Note: the PDK is modified. The flow below ran on IHP SG13G2 with a modified .lib file, in which the cells' delays, pin capacitances and power were randomly rescaled. The results are therefore not those of the original IHP SG13G2. The other PDK files (.lef, .gds, wire RC) are unchanged.

<file path="config.mk">
export PLATFORM = ihp-sg13g2
export DESIGN_NAME = ram_access_unit
export DESIGN_NICKNAME = d
export VERILOG_FILES = /design/src/rtl/ram_access_unit.sv
export SDC_FILE = /design/constraint.sdc
export NUM_CORES = 1
export LEC_CHECK = 0
export ABC_CLOCK_PERIOD_IN_PS = 2000
export BUFFER_PORTS_ARGS = -buffer_cell sg13g2_buf_2
export CAP_MARGIN = 10
export CORE_AREA = 35 35 141 144
export DETAILED_ROUTE_END_ITERATION = 6
export DIE_AREA = 0 0 176 179
export GPL_ROUTABILITY_DRIVEN = 0
export GPL_TIMING_DRIVEN = 1
export LIB_FILES = /design/modified/sg13g2_stdcell_typ_1p20V_25C.lib
export PLACE_DENSITY = 0.87
export SYNTH_ARGS = -nofsm -noshare
export SYNTH_HDL_FRONTEND = slang
export SYNTH_SLANG_ARGS = --single-unit
export TNS_END_PERCENT = 10
</file>
<file path="constraint.sdc">
create_clock -name clk -period 2 [get_ports clk]
set_input_delay 0.1 -clock clk [delete_from_list [all_inputs] [get_ports clk]]
set_output_delay 0.1 -clock clk [all_outputs]
set_load 0.03 [all_outputs]
</file>
<file path="src/rtl/ram_access_unit.sv">
// Load/store front end for a word-wide RAM with byte-lane write mask.
// Optional misaligned-access rejection: define RAM_ACCESS_MISALIGN_ERR_EN.
module ram_access_unit #(
  parameter int ADDR_BITS = 10
) (
  input  logic                 clk,
  input  logic                 rst,
  input  logic                 req_valid,
  output logic                 req_ready,
  input  logic                 req_wr,
  input  logic [1:0]           req_size,
  input  logic                 req_signed,
  input  logic [31:0]          req_addr,
  input  logic [31:0]          req_wdata,
  output logic                 resp_valid,
  input  logic                 resp_ready,
  output logic [31:0]          resp_rdata,
  output logic                 resp_err,
  output logic                 ram_wr,
  output logic [3:0]           ram_wr_mask,
  output logic [ADDR_BITS-1:0] ram_addr,
  output logic [31:0]          ram_data_in,
  input  logic [31:0]          ram_data_out
);

  typedef enum logic [1:0] {
    IDLE,
    READ_WAIT,
    RESP
  } state_t;

  state_t state;
  state_t state_nx;

  logic [ADDR_BITS-1:0] cap_addr;
  logic [1:0]           cap_size;
  logic [1:0]           cap_off;
  logic                 cap_signed;

  logic [1:0]  eff_size;
  logic [1:0]  off;
  logic        mis_err;
  logic        accept;
  logic [31:0] shifted;
  logic [31:0] load_val;
  logic        unused_addr;

  assign unused_addr = ^req_addr[31:ADDR_BITS+2];

  assign req_ready  = (state == IDLE);
  assign resp_valid = (state == RESP);
  assign accept     = req_ready && req_valid;

  // Size/offset decode; offsets are always aligned down to the access size.
  always_comb begin
    eff_size = (req_size == 2'b11) ? 2'b10 : req_size;
    off      = req_addr[1:0];
    mis_err  = 1'b0;
    unique case (1'b1)
      eff_size == 2'b01: off = {req_addr[1], 1'b0};
      eff_size == 2'b10: off = 2'b00;
      default:           off = req_addr[1:0];
    endcase
`ifdef RAM_ACCESS_MISALIGN_ERR_EN
    mis_err = (req_size == 2'b11) ||
              (req_size == 2'b01 && req_addr[0]) ||
              (req_size == 2'b10 && req_addr[1:0] != 2'b00);
`else
    mis_err = 1'b0;
`endif
  end

  // Store lane replication and byte mask.
  always_comb begin
    ram_wr_mask = 4'b1111;
    ram_data_in = req_wdata;
    unique case (1'b1)
      eff_size == 2'b00: begin
        ram_wr_mask = 4'b0001 << off;
        ram_data_in = {4{req_wdata[7:0]}};
      end
      eff_size == 2'b01: begin
        ram_wr_mask = 4'b0011 << off;
        ram_data_in = {2{req_wdata[15:0]}};
      end
      default: begin
        ram_wr_mask = 4'b1111;
        ram_data_in = req_wdata;
      end
    endcase
  end

  // RAM port: address follows the request while idle, write only on accept.
  always_comb begin
    ram_addr = cap_addr;
    if (state == IDLE) begin
      ram_addr = req_addr[ADDR_BITS+1:2];
    end
    ram_wr = accept && req_wr && !mis_err && !rst;
  end

  // Lane select and extension of the registered RAM read.
  always_comb begin
    shifted  = ram_data_out >> {cap_off, 3'b000};
    load_val = shifted;
    unique case (1'b1)
      cap_size == 2'b00:
        load_val = {{24{cap_signed & shifted[7]}}, shifted[7:0]};
      cap_size == 2'b01:
        load_val = {{16{cap_signed & shifted[15]}}, shifted[15:0]};
      default:
        load_val = shifted;
    endcase
  end

  // Next-state logic.
  always_comb begin
    state_nx = state;
    unique case (state)
      IDLE: begin
        if (accept) begin
          state_nx = (req_wr || mis_err) ? RESP : READ_WAIT;
        end
      end
      READ_WAIT: state_nx = RESP;
      RESP: begin
        if (resp_ready) begin
          state_nx = IDLE;
        end
      end
      default: state_nx = IDLE;
    endcase
  end

  // State register.
  always_ff @(posedge clk or posedge rst) begin
    if (rst) begin
      state <= IDLE;
    end else begin
      state <= state_nx;
    end
  end

  // Capture the accepted request for the read completion cycle.
  always_ff @(posedge clk or posedge rst) begin
    if (rst) begin
      cap_addr   <= '0;
      cap_size   <= 2'b00;
      cap_off    <= 2'b00;
      cap_signed <= 1'b0;
    end else if (accept) begin
      cap_addr   <= req_addr[ADDR_BITS+1:2];
      cap_size   <= eff_size;
      cap_off    <= off;
      cap_signed <= req_signed;
    end
  end

  // Response payload: zero for stores/errors, extended data for loads.
  always_ff @(posedge clk or posedge rst) begin
    if (rst) begin
      resp_rdata <= '0;
      resp_err   <= 1'b0;
    end else if (accept) begin
      resp_rdata <= '0;
      resp_err   <= mis_err;
    end else if (state == READ_WAIT) begin
      resp_rdata <= load_val;
      resp_err   <= 1'b0;
    end
  end

endmodule

</file>
<file path="ihp-sg13g2_excerpts/config.mk">
# From ihp-sg13g2/config.mk (excerpt)
# The design's config.mk overrides what is set with ?=.
export DONT_USE_CELLS += \
sg13g2_lgcp_1 \
sg13g2_sighold \
sg13g2_slgcp_1 \
sg13g2_dfrbp_2
export IO_PLACER_V ?= Metal2
export IO_PLACER_H ?= Metal3
export MIN_ROUTING_LAYER    ?= Metal2
export MAX_ROUTING_LAYER    ?= Metal5
</file>
<file path="ihp-sg13g2_excerpts/tech.lef">
# From ihp-sg13g2/lef/sg13g2_tech.lef (excerpt)
LAYER Metal2
  TYPE ROUTING ;
  DIRECTION VERTICAL ;
  PITCH 0.48 ;
  WIDTH 0.20 ;
END Metal2
LAYER Metal3
  TYPE ROUTING ;
  DIRECTION HORIZONTAL ;
  PITCH 0.42 ;
  WIDTH 0.20 ;
END Metal3
LAYER Metal4
  TYPE ROUTING ;
  DIRECTION VERTICAL ;
  PITCH 0.48 ;
  WIDTH 0.20 ;
END Metal4
LAYER Metal5
  TYPE ROUTING ;
  DIRECTION HORIZONTAL ;
  PITCH 0.42 ;
  WIDTH 0.20 ;
END Metal5
# From ihp-sg13g2/lef/sg13g2_stdcell.lef (excerpt)
SITE CoreSite
  CLASS CORE ;
  SIZE 0.48 BY 3.78 ;
END CoreSite
</file>
<file path="ihp-sg13g2_excerpts/setRC.tcl">
# From ihp-sg13g2/setRC.tcl (excerpt)
# kohm/um and pF/um, for estimates until the routed wires are extracted.
set_layer_rc -layer Metal2 -resistance 2.53519E-03 -capacitance 1.69121E-04
set_layer_rc -layer Metal3 -resistance 1.54329E-03 -capacitance 1.82832E-04
set_layer_rc -layer Metal4 -resistance 6.31424E-04 -capacitance 1.66454E-04
set_layer_rc -layer Metal5 -resistance 6.84051E-04 -capacitance 8.57431E-05
set_wire_rc -signal -resistance 2.07259E-03 -capacitance 1.73072E-04
set_wire_rc -clock -resistance 2.48603E-03 -capacitance 1.44812E-04
</file>
<file path="ihp-sg13g2_excerpts/modified/cells.lib">
/* modified .lib (not the original values) */
/* An excerpt, not the whole library; the values are the modified ones that the flow read. It holds,
   for a selection of cell families, the type with the most instances after synthesis (run 1). It
   also covers part of the worst setup path after layout (run 1). Delay tables are given for some
   arcs of that path, cut to the rows and columns near its slews and loads. The other tables are
   samples, cut to their first index points. Other cells, attributes and tables are omitted. */
/* /design/modified/sg13g2_stdcell_typ_1p20V_25C.lib (modified) */
library (sg13g2_stdcell_typ_1p20V_25C) {
  delay_model : table_lookup;
  capacitive_load_unit (1,pf);
  leakage_power_unit : "1pW";
  time_unit : "1ns";
  voltage_unit : "1V";
  nom_voltage : 1.2;
  power_lut_template (POWER_7x7ds1) {
    variable_1 : input_transition_time;
    variable_2 : total_output_net_capacitance;
  }
  lu_table_template (TIMING_DELAY_7x7ds1) {
    variable_1 : input_net_transition;
    variable_2 : total_output_net_capacitance;
  }
  power_lut_template (passive_POWER_7x1ds1) {
    variable_1 : input_transition_time;
  }
  cell (sg13g2_a21oi_1) {
    area : 9.072;
    pin (Y) {
      direction : "output";
      function : "!((A1*A2)+B1)";
      max_capacitance : 0.3;
      timing () {
        related_pin : "A2";
        timing_sense : negative_unate;
        timing_type : combinational;
        cell_rise (TIMING_DELAY_7x7ds1) {
          index_1 ("0.0186, 0.0966, 0.174");
          index_2 ("0.001, 0.0234, 0.039");
          values ( \
            "0.0373629, 0.126787, 0.188223", \
            "0.0565247, 0.149353, 0.210885", \
            "0.0680925, 0.168284, 0.230408" \
          );
        }
      }
    }
    pin (A1) {
      direction : "input";
      capacitance : 0.00325503;
    }
    pin (A2) {
      direction : "input";
      capacitance : 0.00329345;
    }
    pin (B1) {
      direction : "input";
      capacitance : 0.00310855;
    }
  }
  cell (sg13g2_a22oi_1) {
    area : 10.8486;
    cell_leakage_power : 134.699;
    pin (Y) {
      direction : "output";
      function : "!((A1*A2)+(B1*B2))";
      max_capacitance : 0.3;
      internal_power () {
        related_pin : "B2";
        rise_power (POWER_7x7ds1) {
          index_1 ("0.0186, 0.0966");
          index_2 ("0.001, 0.0234, 0.039");
          values ( \
            "0.00191554, 0.00209642, 0.00208769", \
            "0.00171952, 0.00192904, 0.00197376" \
          );
        }
      }
    }
    pin (A1) {
      direction : "input";
      capacitance : 0.0033519;
    }
    pin (A2) {
      direction : "input";
      capacitance : 0.00334335;
    }
    pin (B1) {
      direction : "input";
      capacitance : 0.0032809;
    }
    pin (B2) {
      direction : "input";
      capacitance : 0.00325662;
    }
  }
  cell (sg13g2_and3_1) {
    area : 12.7008;
    cell_leakage_power : 114.396;
    pin (X) {
      direction : "output";
      function : "(A*B*C)";
      max_capacitance : 0.3;
      timing () {
        related_pin : "A";
        timing_sense : positive_unate;
        timing_type : combinational;
        cell_rise (TIMING_DELAY_7x7ds1) {
          index_1 ("0.0186, 0.0966, 0.174");
          index_2 ("0.001, 0.0234");
          values ( \
            "0.0701223, 0.129096", \
            "0.094926, 0.154298", \
            "0.112982, 0.173552" \
          );
        }
      }
    }
    pin (A) {
      direction : "input";
      capacitance : 0.00278929;
    }
    pin (B) {
      direction : "input";
      capacitance : 0.00276585;
    }
    pin (C) {
      direction : "input";
      capacitance : 0.00277473;
    }
  }
  cell (sg13g2_buf_1) {
    area : 7.2576;
    cell_leakage_power : 60.6744;
    pin (X) {
      direction : "output";
      function : "A";
      max_capacitance : 0.3;
      timing () {
        related_pin : "A";
        timing_sense : positive_unate;
        timing_type : combinational;
        cell_rise (TIMING_DELAY_7x7ds1) {
          index_1 ("0.0966, 0.174, 0.3294, 0.6408");
          index_2 ("0.0234, 0.039, 0.0648, 0.108");
          values ( \
            "0.147736, 0.190946, 0.262043, 0.381174", \
            "0.169071, 0.2122, 0.283416, 0.402387", \
            "0.200677, 0.243724, 0.314619, 0.433451", \
            "0.246518, 0.289196, 0.360001, 0.478391" \
          );
        }
      }
    }
    pin (A) {
      direction : "input";
      capacitance : 0.00208232;
    }
  }
  cell (sg13g2_dfrbpq_1) {
    area : 48.9888;
    cell_leakage_power : 530.937;
    pin (Q) {
      direction : "output";
      function : "IQ";
      max_capacitance : 0.3;
      timing () {
        related_pin : "CLK";
        timing_sense : non_unate;
        timing_type : rising_edge;
        cell_rise (TIMING_DELAY_7x7ds1) {
          index_1 ("0.0186, 0.0966");
          index_2 ("0.039, 0.0648");
          values ( \
            "0.272818, 0.346844", \
            "0.312228, 0.385885" \
          );
        }
      }
    }
    pin (CLK) {
      direction : "input";
      capacitance : 0.00312974;
      internal_power () {
        rise_power (passive_POWER_7x1ds1) {
          index_1 ("0.0186, 0.0966, 0.174");
          values ( \
            "0.0108259, 0.0104473, 0.0104732" \
          );
        }
      }
    }
    pin (D) {
      direction : "input";
      capacitance : 0.00160417;
    }
    pin (RESET_B) {
      direction : "input";
      capacitance : 0.00574793;
    }
    ff (IQ,IQN) {
      clear : "RESET_B'";
      clocked_on : "CLK";
      next_state : "D";
    }
  }
  cell (sg13g2_inv_1) {
    area : 5.4432;
    cell_leakage_power : 63.0032;
    pin (Y) {
      direction : "output";
      function : "!(A)";
      max_capacitance : 0.3;
      timing () {
        related_pin : "A";
        timing_sense : negative_unate;
        timing_type : combinational;
        cell_rise (TIMING_DELAY_7x7ds1) {
          index_1 ("0.0186, 0.0966");
          index_2 ("0.001, 0.0234");
          values ( \
            "0.0143953, 0.0594278", \
            "0.0278834, 0.0891653" \
          );
        }
      }
    }
    pin (A) {
      direction : "input";
      capacitance : 0.00266673;
    }
  }
  cell (sg13g2_mux2_1) {
    area : 18.144;
    cell_leakage_power : 160.12;
    pin (X) {
      direction : "output";
      function : "(!S*A0)+(S*A1)";
      max_capacitance : 0.3;
      timing () {
        related_pin : "A1";
        timing_sense : positive_unate;
        timing_type : combinational;
        cell_fall (TIMING_DELAY_7x7ds1) {
          index_1 ("0.0186, 0.0966");
          index_2 ("0.001, 0.0234");
          values ( \
            "0.0921438, 0.16318", \
            "0.122241, 0.194215" \
          );
        }
      }
      internal_power () {
        related_pin : "S";
        rise_power (POWER_7x7ds1) {
          index_1 ("0.0186, 0.0966, 0.174");
          index_2 ("0.001, 0.0234");
          values ( \
            "0.0061722, 0.00643101", \
            "0.00611009, 0.00635578", \
            "0.00608888, 0.00628642" \
          );
        }
      }
    }
    pin (A0) {
      direction : "input";
      capacitance : 0.00350349;
    }
    pin (A1) {
      direction : "input";
      capacitance : 0.00363461;
    }
    pin (S) {
      direction : "input";
      capacitance : 0.00636339;
    }
  }
  cell (sg13g2_nand2_1) {
    area : 7.2576;
    cell_leakage_power : 47.1224;
    pin (Y) {
      direction : "output";
      function : "!(A*B)";
      max_capacitance : 0.3;
      timing () {
        related_pin : "A";
        timing_sense : negative_unate;
        timing_type : combinational;
        cell_rise (TIMING_DELAY_7x7ds1) {
          index_1 ("0.0186, 0.0966, 0.174");
          index_2 ("0.001, 0.0234");
          values ( \
            "0.013858, 0.0529848", \
            "0.0266604, 0.0790029", \
            "0.0330494, 0.0996179" \
          );
        }
      }
    }
    pin (A) {
      direction : "input";
      capacitance : 0.00303023;
    }
    pin (B) {
      direction : "input";
      capacitance : 0.00312703;
    }
  }
  cell (sg13g2_nor2b_1) {
    area : 9.072;
    cell_leakage_power : 78.1548;
    pin (Y) {
      direction : "output";
      function : "!(A+!B_N)";
      max_capacitance : 0.3;
      timing () {
        related_pin : "A";
        timing_sense : negative_unate;
        timing_type : combinational;
        cell_fall (TIMING_DELAY_7x7ds1) {
          index_1 ("0.174, 0.3294, 0.6408");
          index_2 ("0.001, 0.0234");
          values ( \
            "0.040861, 0.115613", \
            "0.0515695, 0.154162", \
            "0.0654143, 0.210572" \
          );
        }
      }
    }
    pin (A) {
      direction : "input";
      capacitance : 0.00406364;
    }
    pin (B_N) {
      direction : "input";
      capacitance : 0.00314964;
    }
  }
  cell (sg13g2_o21ai_1) {
    area : 9.072;
    cell_leakage_power : 121.574;
    pin (Y) {
      direction : "output";
      function : "!((A1+A2)*B1)";
      max_capacitance : 0.3;
      timing () {
        related_pin : "A2";
        timing_sense : negative_unate;
        timing_type : combinational;
        cell_fall (TIMING_DELAY_7x7ds1) {
          index_1 ("0.0186, 0.0966, 0.174");
          index_2 ("0.001, 0.0234");
          values ( \
            "0.0290986, 0.098918", \
            "0.0462985, 0.124868", \
            "0.0557008, 0.146262" \
          );
        }
      }
    }
    pin (A1) {
      direction : "input";
      capacitance : 0.00421444;
    }
    pin (A2) {
      direction : "input";
      capacitance : 0.00417575;
    }
    pin (B1) {
      direction : "input";
      capacitance : 0.00401204;
    }
  }
  cell (sg13g2_or2_2) {
    area : 10.8864;
    cell_leakage_power : 166.438;
    pin (X) {
      direction : "output";
      function : "(A+B)";
      max_capacitance : 0.6;
      timing () {
        related_pin : "A";
        timing_sense : positive_unate;
        timing_type : combinational;
        cell_rise (TIMING_DELAY_7x7ds1) {
          index_1 ("0.0186, 0.0966, 0.174");
          index_2 ("0.001, 0.0468, 0.078");
          values ( \
            "0.0392807, 0.0815303, 0.107286", \
            "0.063792, 0.106495, 0.132241", \
            "0.0805362, 0.124504, 0.150207" \
          );
        }
      }
    }
    pin (A) {
      direction : "input";
      capacitance : 0.00235785;
    }
    pin (B) {
      direction : "input";
      capacitance : 0.00219228;
    }
  }
  cell (sg13g2_tielo) {
    area : 7.2576;
    cell_leakage_power : 45.1214;
    pin (L_LO) {
      direction : "output";
      function : "0";
    }
  }
}
</file>
# results with the modified .lib
# Use of the excerpt's cells after synthesis (run 1)
# synth_cells_by_type
cell	count	area_um2
mux2_1	75	1360.8
dfrbpq_1	49	2400.5
a22oi_1	24	260.4
o21ai_1	23	208.7
buf_1	22	159.7
nand2_1	22	159.7
a21oi_1	18	163.3
nor2b_1	17	154.2
inv_1	16	87.1
and3_1	1	12.7
or2_2	1	10.9
tielo	1	7.3
types not in the excerpt (12)	46	582.4
total	315	5567.5

# Cell delays on the worst setup path of the routed design (run 1)
# With extracted wires. A load is pins plus wire; the timer also models wire resistance, so a delay can differ from the table's value at that load.
# layout_path_start
path_kind	flip-flop to flip-flop
launch_clk_at_ns	0.2312
# layout_path_arcs
cell	arc	edge_in_out	input_wire_delay_ns	in_slew_ns	fanout	output_load_pF	arc_delay_ns
dfrbpq_1	CLK->Q	rise->rise	0.0000	0.0526	7	0.0437	0.3029
buf_1	A->X	rise->rise	0.0010	0.1876	8	0.0542	0.2560
buf_1	A->X	rise->rise	0.0013	0.2232	5	0.0315	0.2013
buf_1	A->X	rise->rise	0.0002	0.1336	6	0.0429	0.2116
nor2b_1	A->Y	rise->fall	0.0001	0.1781	1	0.0051	0.0551
mux2_1	A1->X	fall->fall	0.0000	0.0376	1	0.0099	0.1278
a21oi_1	A2->Y	fall->rise	0.0002	0.0509	1	0.0062	0.0662
o21ai_1	A2->Y	rise->fall	0.0000	0.0583	1	0.0018	0.0406
# layout_path_end
arrival_time_ns	1.4957
t_required_ns	2.1107
setup_slack_ns	0.6150

# results with the modified .lib
==> results of run 1 <==
critical path, stage by stage (launching register included):
cell	delay (ns)
dfrbpq_1	0.30
buf_1	0.26
buf_1	0.20
buf_1	0.21
nor2b_1	0.06
mux2_1	0.13
a21oi_1	0.07
o21ai_1	0.04
flip-flops by register name (all words and copies together), names as in the netlist:
signal	cells
cap_addr	10
cap_size	2
state	2
resp_rdata	32
cap_off	2
cap_signed	1
power by group through the flow:
| stage | Combinational [mW] | Clock [mW] | Sequential, mW |
|---|---|---|---|
| 2_1_floorplan | 0.614 | 0 | 1.79 |
| 3_3_place_gp | 1.05 | 0 | 1.69 |
| 3_5_place_dp | 1.07 | 0 | 1.70 |
| 4_1_cts | 1.08 | 0.554 | 1.69 |
| 5_1_grt | 1.15 | 0.590 | 1.70 |
| 6_report | 1.07 | 0.544 | 1.68 |
area by class of cell:
type / instances / area, µm²
inverter: 16 / 87.1
clock buffer: 16 / 232
tie: 1 / 7.26
fill: 566 / 3940
sequential: 49 / 2400
timing repair buffer: 201 / 1770
multi-input combinational: 218 / 2730
Yosys cell counts:
| cell type | number |
|---|---|
| a21oi_1 | 18 |
| or2_2 | 1 |
| nor4_1 | 1 |
| nor2_1 | 6 |
| buf_4 | 1 |
| o21ai_1 | 23 |
| a22oi_1 | 24 |
| buf_16 | 1 |
| buf_2 | 3 |
| dfrbpq_1 | 49 |
| nor2b_1 | 17 |
| inv_1 | 16 |
| tielo | 1 |
| nand2b_1 | 20 |
| and3_1 | 1 |
| mux2_1 | 75 |
| buf_1 | 22 |
| buf_8 | 4 |
| nor3_1 | 3 |
| nand3_1 | 1 |
| a21o_1 | 3 |
| nand2_1 | 22 |
| mux4_1 | 2 |
| a221oi_1 | 1 |
kinds of logic after synthesis:
family,after synthesis,synth area share (%)
other,1,0.130
and+or+nand+nor,72,10.9
muxes,77,25.8
buffers and inverters,47,7.69
AOI/OAI and AO/OA,69,12.3
DFF,49,43.1
final timing paths:
check | startpoint | endpoint | slack [ns] | cells after the start
worst max-delay path | cap_off[1] | resp_rdata[10] | 0.62 | 7
worst min-delay path | req_addr[0] | cap_off[0] | 0.02 | 3
worst max register to register | cap_off[1] | resp_rdata[10] | 0.62 | 7
worst min register to register | resp_rdata[9] | resp_rdata[9] | 0.27 | 2
max in group asynchronous | rst | resp_rdata[21] | 1.31 | 4
min in group asynchronous | rst | resp_rdata[12] | 0.15 | 2
through the flow:
step           cell area (µm²)  hold WS [ns]  power [mW]
2_1_floorplan             5570         0.151        2.40
3_3_place_gp              6970         0.229        2.74
3_5_place_dp              6970         0.234        2.77
4_1_cts                   7230        0.0121        3.32
5_1_grt                   7230       0.00368        3.44
6_report                  7230        0.0218        3.29
layer usage:
metal	GRT usage (%)	up-vias	routed length, µm
Metal1	-	1506	-
Metal2	16.7	1370	9010
Metal3	11.7	56	7760
Metal4	0	2	288
Metal5	0	-	0
timing repair:
action | 4_1_cts | 5_1_grt
hold buffers | 2 | 0
endpoints found under the hold margin | 2 | 0
endpoints found under the setup margin | 0 | 0
layout by cell type (no fill, tap or decap), drive strengths merged, types with 16 or more instances in the layout:
master / netlist / routed
mux2: 75 / 75
buf: 31 / 215
nand2b: 20 / 20
nand2: 22 / 22
inv: 16 / 16
a21oi: 18 / 18
nor2b: 17 / 17
a22oi: 24 / 24
o21ai: 23 / 23
dfrbpq: 49 / 49
==> results.txt, run 1 <==
Status - complete, no violations
Die width - 176 µm
Seq pwr share - 51.1%
Crit Path Max Fanout - 8
HPWL after DPL - 14600 µm
Slew margin rel. - 75.6%
Switching Fraction - 29.7%
Residual DRC - 0
Vias in the first global route - 3037
Worst Skew - 0.00503 ns
Setup repair after global routing missed its margin - no
Postcts setup bufs - 0
Pre-CTS setup slack - 0.647 ns
Die area - 31500 µm²
Synth top area share - 43.1%
Mapped Area - 5570 µm²
Htree depth - 3
Worst setup margin - 0.615 ns
Clk buf depth - 2
Worst Setup End Kind - flip-flop
Root Buffer Master - buf_4
Mapped Avg Cell Area - 17.7 µm²
Psw - 0.978 mW
Post-DRT Antenna Nets - 0
P_leak - 227 nW
Nets - 600
Final WL - 17100 µm
CTS Buf Count - 9
Drt pass-1 iters - 4
Gate power share - 32.4%
FP Rows - 28
Area Growth Syn to Fin - 29.9%
Initial DRC count - 151
GRT Residual Overflow - 0
Worst setup SP type - flip-flop
Tot GR Track Use - 6.94%
Max-Cap Viols - 0
Period utilisation layout - 69.3%
I/O Pins - 186
Post-Layout Cell Count - 501
Avg Vias per Cell - 5.86
Clk Latency, worst-skew pair - 0.23 ns
#FFs+latches synth - 49
Core Footprint - 11200 µm²
Share of post-route cells with drive strength above 1 - 36.1%
Tapcell count - 0
Post-layout util - 64.7%
Largest cells by area after synthesis - dfrbpq_1 43%, mux2_1 24%, a22oi_1 4.7%
Routed length per instance - 34.0 µm
Setup CP Type - flip-flop to flip-flop
Die Span Y - 179 µm
Initial core utilization - 49.8%
Crit path arrival time - 1.50 ns
Cell Pwr Density - 455 nW/µm²
Largest net degree at the start of global routing - 9
CTS sink cnt - 49
Synth area leader - dfrbpq_1
Initial antenna violation count - 0
Port Buf Inserts - 164
CTS tree - built
Ant. Diodes - 0
Post-CTS Resized - 0
Sequential share of the synthesized area - 43.1%
Req. time, crit path - 2.11 ns
Unique masters post-synth - 24
Syn. warnings - 1
Pins over their fanout limit - 0
Hold Fails Final Rpt - 0
Slew @ Worst Pin - 0.613 ns
Setup TNS - 0 ns
Gate Count Post-Synth - 315
Max Clk Rate - 722 MHz
Hold Crit Class - primary input to flip-flop
Total number of vias - 2934
Clock slew at reported path FFs - 0.05 ns
Clock Power Share - 16.5%
Worst IR drop on VDD - 6.17 mV
Crit path time final - 1.39 ns
Pint - 2.32 mW
Final setup vio count - 0
Placed cells - 483
Net Count, Synth - 419
Pins over their slew limit - 0
First-pass GRT wire length - 23700 µm
Power figures use the tool's default switching activity.
==> run 2: changes to the inputs <==
==> config.mk (replaced) <==
export PLATFORM = ihp-sg13g2
export DESIGN_NAME = ram_access_unit
export DESIGN_NICKNAME = d
export VERILOG_FILES = /design/src/rtl/ram_access_unit.sv
export SDC_FILE = /design/constraint.sdc
export NUM_CORES = 1
export LEC_CHECK = 0
export ABC_CLOCK_PERIOD_IN_PS = 1320
export BUFFER_PORTS_ARGS = -buffer_cell sg13g2_buf_2
export CAP_MARGIN = 10
export CORE_AREA = 35 35 145 148
export DETAILED_ROUTE_END_ITERATION = 6
export DIE_AREA = 0 0 180 183
export GPL_ROUTABILITY_DRIVEN = 0
export GPL_TIMING_DRIVEN = 1
export LIB_FILES = /design/modified/sg13g2_stdcell_typ_1p20V_25C.lib
export PLACE_DENSITY = 0.81
export SYNTH_ARGS = -nofsm -noshare
export SYNTH_HDL_FRONTEND = slang
export SYNTH_SLANG_ARGS = --single-unit
export TNS_END_PERCENT = 10
==> constraint.sdc (replaced) <==
create_clock -name clk -period 1.32 [get_ports clk]
set_input_delay 0.066 -clock clk [delete_from_list [all_inputs] [get_ports clk]]
set_output_delay 0.066 -clock clk [all_outputs]
set_load 0.03 [all_outputs]
# results with the modified .lib
==> results.txt, run 2 (synthesized netlist as in run 1, its figures left out) <==
Setup repair after global routing missed its margin - no
Area of the multi-input gates - 2730 µm² (unchanged)
Ant. Diodes - 0 (unchanged)
Most frequent cells in the layout - 171 x buf_2, 75 x mux2_1, 49 x dfrbpq_1
Initial core utilization - 46.2% (-3.6 points)
Initial DRC count - 148 (-2.0%)
Core Footprint - 12000 µm² (+7.8%)
Die area - 32900 µm² (+4.6%)
Wl on Metal2 - 9430 µm (+4.7%)
Clk buf depth - 2 (unchanged)
Fillcell total - 644 (+14%)
Tapcell count - 0 (unchanged)
Largest register FFs - 32 (unchanged)
Psw - 1.49 mW (+53%)
Crit Path Max Fanout - 6 (-2)
Total number of vias - 2972 (+1.3%)
Status - complete, no violations
Root Buffer Master - buf_4
Slew @ Worst Pin - 0.450 ns (-0.163 ns)
FF/Latch Area - 2400 µm² (unchanged)
Worst Skew - 0.00419 ns (-0.000842 ns)
Initial antenna violation count - 0 (unchanged)
Layout Cell Area excl Fill - 7320 µm² (+1.1%)
P_leak - 262 nW (+15%)
Req. time, crit path - 1.25 ns (-0.86 ns)
CTS tree - built
Gate power share - 33.0% (+0.6 points)
Clock slew at reported path FFs - 0.05 ns (about the same)
Commonest non-fill, non-tap cell in the layout - buf_2
Cell Pwr Density - 687 nW/µm² (+51%)
Port Buf Inserts - 164 (unchanged)
Avg Vias per Cell - 5.90 (+0.69%)
Clock Power Share - 16.3% (-0.2 points)
Die width - 180 µm (+2.3%)
Routed length per instance - 34.5 µm (+1.3%)
Pint - 3.54 mW (+53%)
Worst IR drop on VDD - 11.0 mV (+79%)
Period utilisation layout - 89.1%
Pins over their fanout limit - 0 (unchanged)
Switching Fraction - 29.7% (about the same)
GRT Residual Overflow - 0 (unchanged)
Setup CP Type - flip-flop to output port
I/O Pins - 186 (unchanged)
Setup TNS - 0 ns (unchanged)
First-pass GRT wire length - 24100 µm (+1.7%)
Worst Setup End Kind - output port
Max Clk Rate - 851 MHz
Die Span Y - 183 µm (+2.2%)
Final setup vio count - 0 (unchanged)
Busiest grt layer - Metal2
Final WL - 17400 µm (+1.9%)
Metal4 usage - 0% (unchanged)
Postcts setup bufs - 0 (unchanged)
Post-DRT Antenna Nets - 0 (unchanged)
Share of post-route cells with drive strength above 1 - 38.1% (+2.0 points)
Worst setup SP type - flip-flop
HPWL after DPL - 15100 µm (+3.5%)
Metal3 WL - 7650 µm (-1.4%)
Metal2 usage - 16.5% (-0.17 points)
Slew margin rel. - 82.0% (+6.5 points)
Clk Latency, worst-skew pair - 0.23 ns (about the same)
Total power - 5.03 mW (+53%)
CTS Buf Count - 9 (unchanged)
GRT Metal3 Usage - 11.0% (-0.67 points)
Largest net degree at the start of global routing - 9 (unchanged)
Nets - 603 (+0.50%)
Seq pwr share - 50.7% (-0.4 points)
Pins over their slew limit - 0 (unchanged)
Area Growth Syn to Fin - 31.4%
CTS sink cnt - 49 (unchanged)
FP Rows - 29 (+3.6%)
Residual DRC - 0 (unchanged)
Post-DP Area - 7030 µm² (+0.94%)
Top reg by flops - resp_rdata
Max-Cap Viols - 0 (unchanged)
Hold Fails Final Rpt - 0 (unchanged)
Tot GR Track Use - 6.71% (-0.23 points)
Hold Crit Class - primary input to flip-flop
Htree depth - 3 (unchanged)
Biggest regs - resp_rdata: 32 flops, cap_addr: 10 flops
Vias in the first global route - 2990 (-1.5%)
Crit path arrival time - 1.11 ns (-0.39 ns)
Drt pass-1 iters - 4 (unchanged)
Crit path time final - 1.18 ns
Total Metal4 wirelength after detailed routing - 264 µm (-8.3%)
[run 2: cell types whose count changed in the layout (fill, tap and decap cells not counted), sizes merged]
| cell | delta |
|---|---|
| buf | +2 |
| dlygate4sd3 | +1 |
[run 2: cell type report]
cell class / count / area share [%]
inverter: 16 / 1.19
tie: 1 / 0.0992
multi-input combinational: 218 / 37.4
timing repair buffer: 204 / 25.4
sequential: 49 / 32.8
clock buffer: 16 / 3.17
[run 2: power by group through the flow]
| stage | sequential (mW) | combinational [mW] | clock [mW] |
|---|---|---|---|
| final | 2.55 | 1.66 | 0.818 |
| after global routing | 2.58 | 1.77 | 0.898 |
| after CTS | 2.55 | 1.67 | 0.841 |
| after detailed placement | 2.58 | 1.66 | 0 |
| after global placement | 2.56 | 1.62 | 0 |
| after floorplan | 2.71 | 0.930 | 0 |
[run 2: what timing repair did]
| item | CTS | global route |
|---|---|---|
| resized for setup | 0 | 0 |
| endpoints found under the hold margin | 3 | 0 |
| hold buffers | 3 | 0 |
| setup endpoints to repair | 0 | 0 |
[run 2: final timing paths]
check / endpoint / cells after the start / slack (ns) / start
max: ram_addr[8] / 4 / 0.14 / state[0]
min: resp_rdata[28] / 3 / 0.02 / ram_data_out[28]
max reg2reg: resp_rdata[6] / 6 / 0.21 / cap_off[0]
min reg2reg: resp_rdata[8] / 2 / 0.27 / resp_rdata[8]
max in group asynchronous: resp_rdata[10] / 4 / 0.78 / rst
min in group asynchronous: state[0] / 2 / 0.10 / rst
[run 2: metal layers]
metal   up-vias  share of wire, %
Metal5        -              0.22
Metal4        3               1.5
Metal3       64                44
Metal2     1392                54
Metal1     1513                 -
[run 2: worst max-delay path, cell delays in order, from the launching register on]
cell and delay (ns):
dfrbpq_1 0.24, nor2_1 0.12, buf_1 0.21, mux2_1 0.20, buf_2 0.12
[run 2: through the flow]
step                cells  hold slack, ns  utilization (%)  setup slack [ns]
CTS                   504       0.0000361             60.7             0.133
detailed placement    485           0.198             58.4             0.240
global placement      485           0.194             58.4             0.270
floorplan             315           0.117                -             0.347
finish                504          0.0201             60.7             0.144
global route          504        0.000451             60.7            0.0737
==> run 3: changes to the inputs <==
--- a/config.mk
+++ b/config.mk
@@ -8,9 +8,9 @@
 export ABC_CLOCK_PERIOD_IN_PS = 1320
 export BUFFER_PORTS_ARGS = -buffer_cell sg13g2_buf_2
 export CAP_MARGIN = 10
-export CORE_AREA = 35 35 145 148
+export CORE_AREA = 18 18 128 131
 export DETAILED_ROUTE_END_ITERATION = 6
-export DIE_AREA = 0 0 180 183
+export DIE_AREA = 0 0 146 149
 export GPL_ROUTABILITY_DRIVEN = 0
 export GPL_TIMING_DRIVEN = 1
 export LIB_FILES = /design/modified/sg13g2_stdcell_typ_1p20V_25C.lib
# results with the modified .lib
==> results.txt, run 3 (synthesized netlist as in run 1, its figures left out) <==
Setup CP Type - flip-flop to output port
Wl on Metal2 - 7500 µm (-20%)
Vias in the first global route - 3072 (+2.7%)
CTS Buf Count - 9 (unchanged)
Tot GR Track Use - 8.83% (+2.1 points)
Worst Setup End Kind - output port
First-pass GRT wire length - 21300 µm (-12%)
Setup TNS - 0 ns (unchanged)
Avg Vias per Cell - 5.81 (-1.5%)
CTS tree - built
Final setup vio count - 0 (unchanged)
Clk Latency, worst-skew pair - 0.23 ns (about the same)
Crit Path Max Fanout - 8 (+2)
Period utilisation layout - 92.3% (+3.2 points)
I/O Pins - 186 (unchanged)
Total Metal4 wirelength after detailed routing - 675 µm (+160%)
Max-Cap Viols - 0 (unchanged)
Gate power share - 32.4% (-0.6 points)
Crit path launch - state[0]
Clock Power Share - 16.2% (about the same)
CTS sink cnt - 49 (unchanged)
FP Rows - 29 (unchanged)
Hold Fails Final Rpt - 0 (unchanged)
Port Buf Inserts - 164 (unchanged)
Top reg by flops - resp_rdata
Core Footprint - 12000 µm² (-0.44%)
Biggest regs - resp_rdata: 32 flops, cap_addr: 10 flops
Post-DP Area - 7000 µm² (-0.49%)
Psw - 1.45 mW (-2.9%)
Fillcell total - 623 (-3.3%)
Worst setup SP type - flip-flop
Switching Fraction - 29.1% (-0.60 points)
Seq pwr share - 51.4% (+0.7 points)
Drt pass-1 iters - 4 (unchanged)
Largest net degree at the start of global routing - 9 (unchanged)
Clk buf depth - 2 (unchanged)
Status - complete, no violations
Total power - 4.98 mW (-0.92%)
P_leak - 260 nW (-0.57%)
Layout Cell Area excl Fill - 7390 µm² (+0.97%)
Total number of vias - 2968 (-0.13%)
Area Growth Syn to Fin - 32.6%
Setup repair after global routing missed its margin - no
Worst Skew - 0.00549 ns (+0.00130 ns)
Post-DRT Antenna Nets - 0 (unchanged)
Die area - 21800 µm² (-34%)
Die Span Y - 149 µm (-19%)
Postcts setup bufs - 0 (unchanged)
Slew @ Worst Pin - 0.439 ns (-0.0108 ns)
R2R Setup Slk - 0.20 ns (about the same)
Reg2Reg Launch Point - cap_off[0]
Ant. Diodes - 0 (unchanged)
Htree depth - 3 (unchanged)
Hold Crit Class - primary input to flip-flop
Tapcell count - 0 (unchanged)
Residual DRC - 0 (unchanged)
Clock slew at reported path FFs - 0.05 ns (about the same)
Pins over their fanout limit - 0 (unchanged)
Largest register FFs - 32 (unchanged)
Die width - 146 µm (-19%)
Hold WS - 0.0248 ns (+0.00467 ns)
Commonest non-fill, non-tap cell in the layout - buf_2
Metal3 WL - 6250 µm (-18%)
Crit path time final - 1.22 ns (+0.0427 ns)
Worst IR drop on VDD - 6.80 mV (-38%)
Share of post-route cells with drive strength above 1 - 36.6% (-1.5 points)
Routed length per instance - 28.2 µm (-18%)
Initial core utilization - 46.4% (+0.20 points)
Initial antenna violation count - 0 (unchanged)
Crit path arrival time - 1.15 ns (+0.04 ns)
Final WL - 14400 µm (-17%)
Pint - 3.53 mW (about the same)
GRT Residual Overflow - 0 (unchanged)
Cell Pwr Density - 675 nW/µm² (-1.9%)
Nets - 610 (+1.2%)
Max Clk Rate - 821 MHz (-3.5%)
Most frequent cells in the layout - 169 x buf_2, 75 x mux2_1, 49 x dfrbpq_1
Slew margin rel. - 82.5% (+0.43 points)
Min-delay src - req_signed
Req. time, crit path - 1.25 ns (about the same)
Worst setup margin - 0.102 ns (-0.0427 ns)
HPWL after DPL - 11900 µm (-21%)
Pins over their slew limit - 0 (unchanged)
Pre-CTS setup slack - 0.221 ns (-0.0192 ns)
Initial DRC count - 193 (+30%)
Root Buffer Master - buf_4
-- run 3: path summary, 6_finish.rpt --
path                                  end  depth (start not counted)
min reg2reg                resp_rdata[15]                          2
min                            cap_signed                          2
max                           ram_addr[0]                          4
min in group asynchronous     cap_addr[9]                          2
max in group asynchronous  resp_rdata[21]                          4
max reg2reg                 resp_rdata[4]                          5
-- run 3: area by class of cell --
cell class                      count  area, µm²  share of cell area, %
Sequential cell                    49       2400                   32.5
Tie cell                            1       7.26                 0.0983
Inverter                           16       87.1                   1.18
Multi-Input combinational cell    218       2730                   37.0
Clock buffer                       16        232                   3.14
Timing Repair Buffer              211       1930                   26.1
-- run 3: routing by layer --
layer   vias up  global-route usage [%]  part of all wire (%)
Metal1     1529                       -                     -
Metal3      118                    13.5                    43
Metal2     1319                    23.0                    52
Metal5        -                       0                     0
Metal4        2                   0.109                   4.7
-- run 3: repair_timing --
action | CTS | global route
endpoints found under the hold margin | 3 | 6
hold buffers | 3 | 6
endpoints found under the setup margin | 8 | 8
resized for setup | 1 | 1
-- run 3: through the flow --
| stage | utilization, % | std cells |
|---|---|---|
| after floorplan | - | 315 |
| after global placement | 58.3 | 486 |
| after detailed placement | 58.3 | 486 |
| after CTS | 60.7 | 505 |
| after global routing | 61.6 | 511 |
| final | 61.6 | 511 |
-- run 3: power groups by stage --
stage	clock, mW	sequential [mW]	combinational, mW
6_report	0.809	2.56	1.61
5_1_grt	0.892	2.58	1.73
4_1_cts	0.826	2.56	1.60
3_5_place_dp	0	2.59	1.59
3_3_place_gp	0	2.58	1.56
2_1_floorplan	0	2.71	0.930
-- run 3: critical path, cell delays in order (launching register included) --
cell	delay, ns
dfrbpq_1	0.24
nor2_1	0.19
buf_4	0.20
mux2_1	0.17
buf_2	0.12
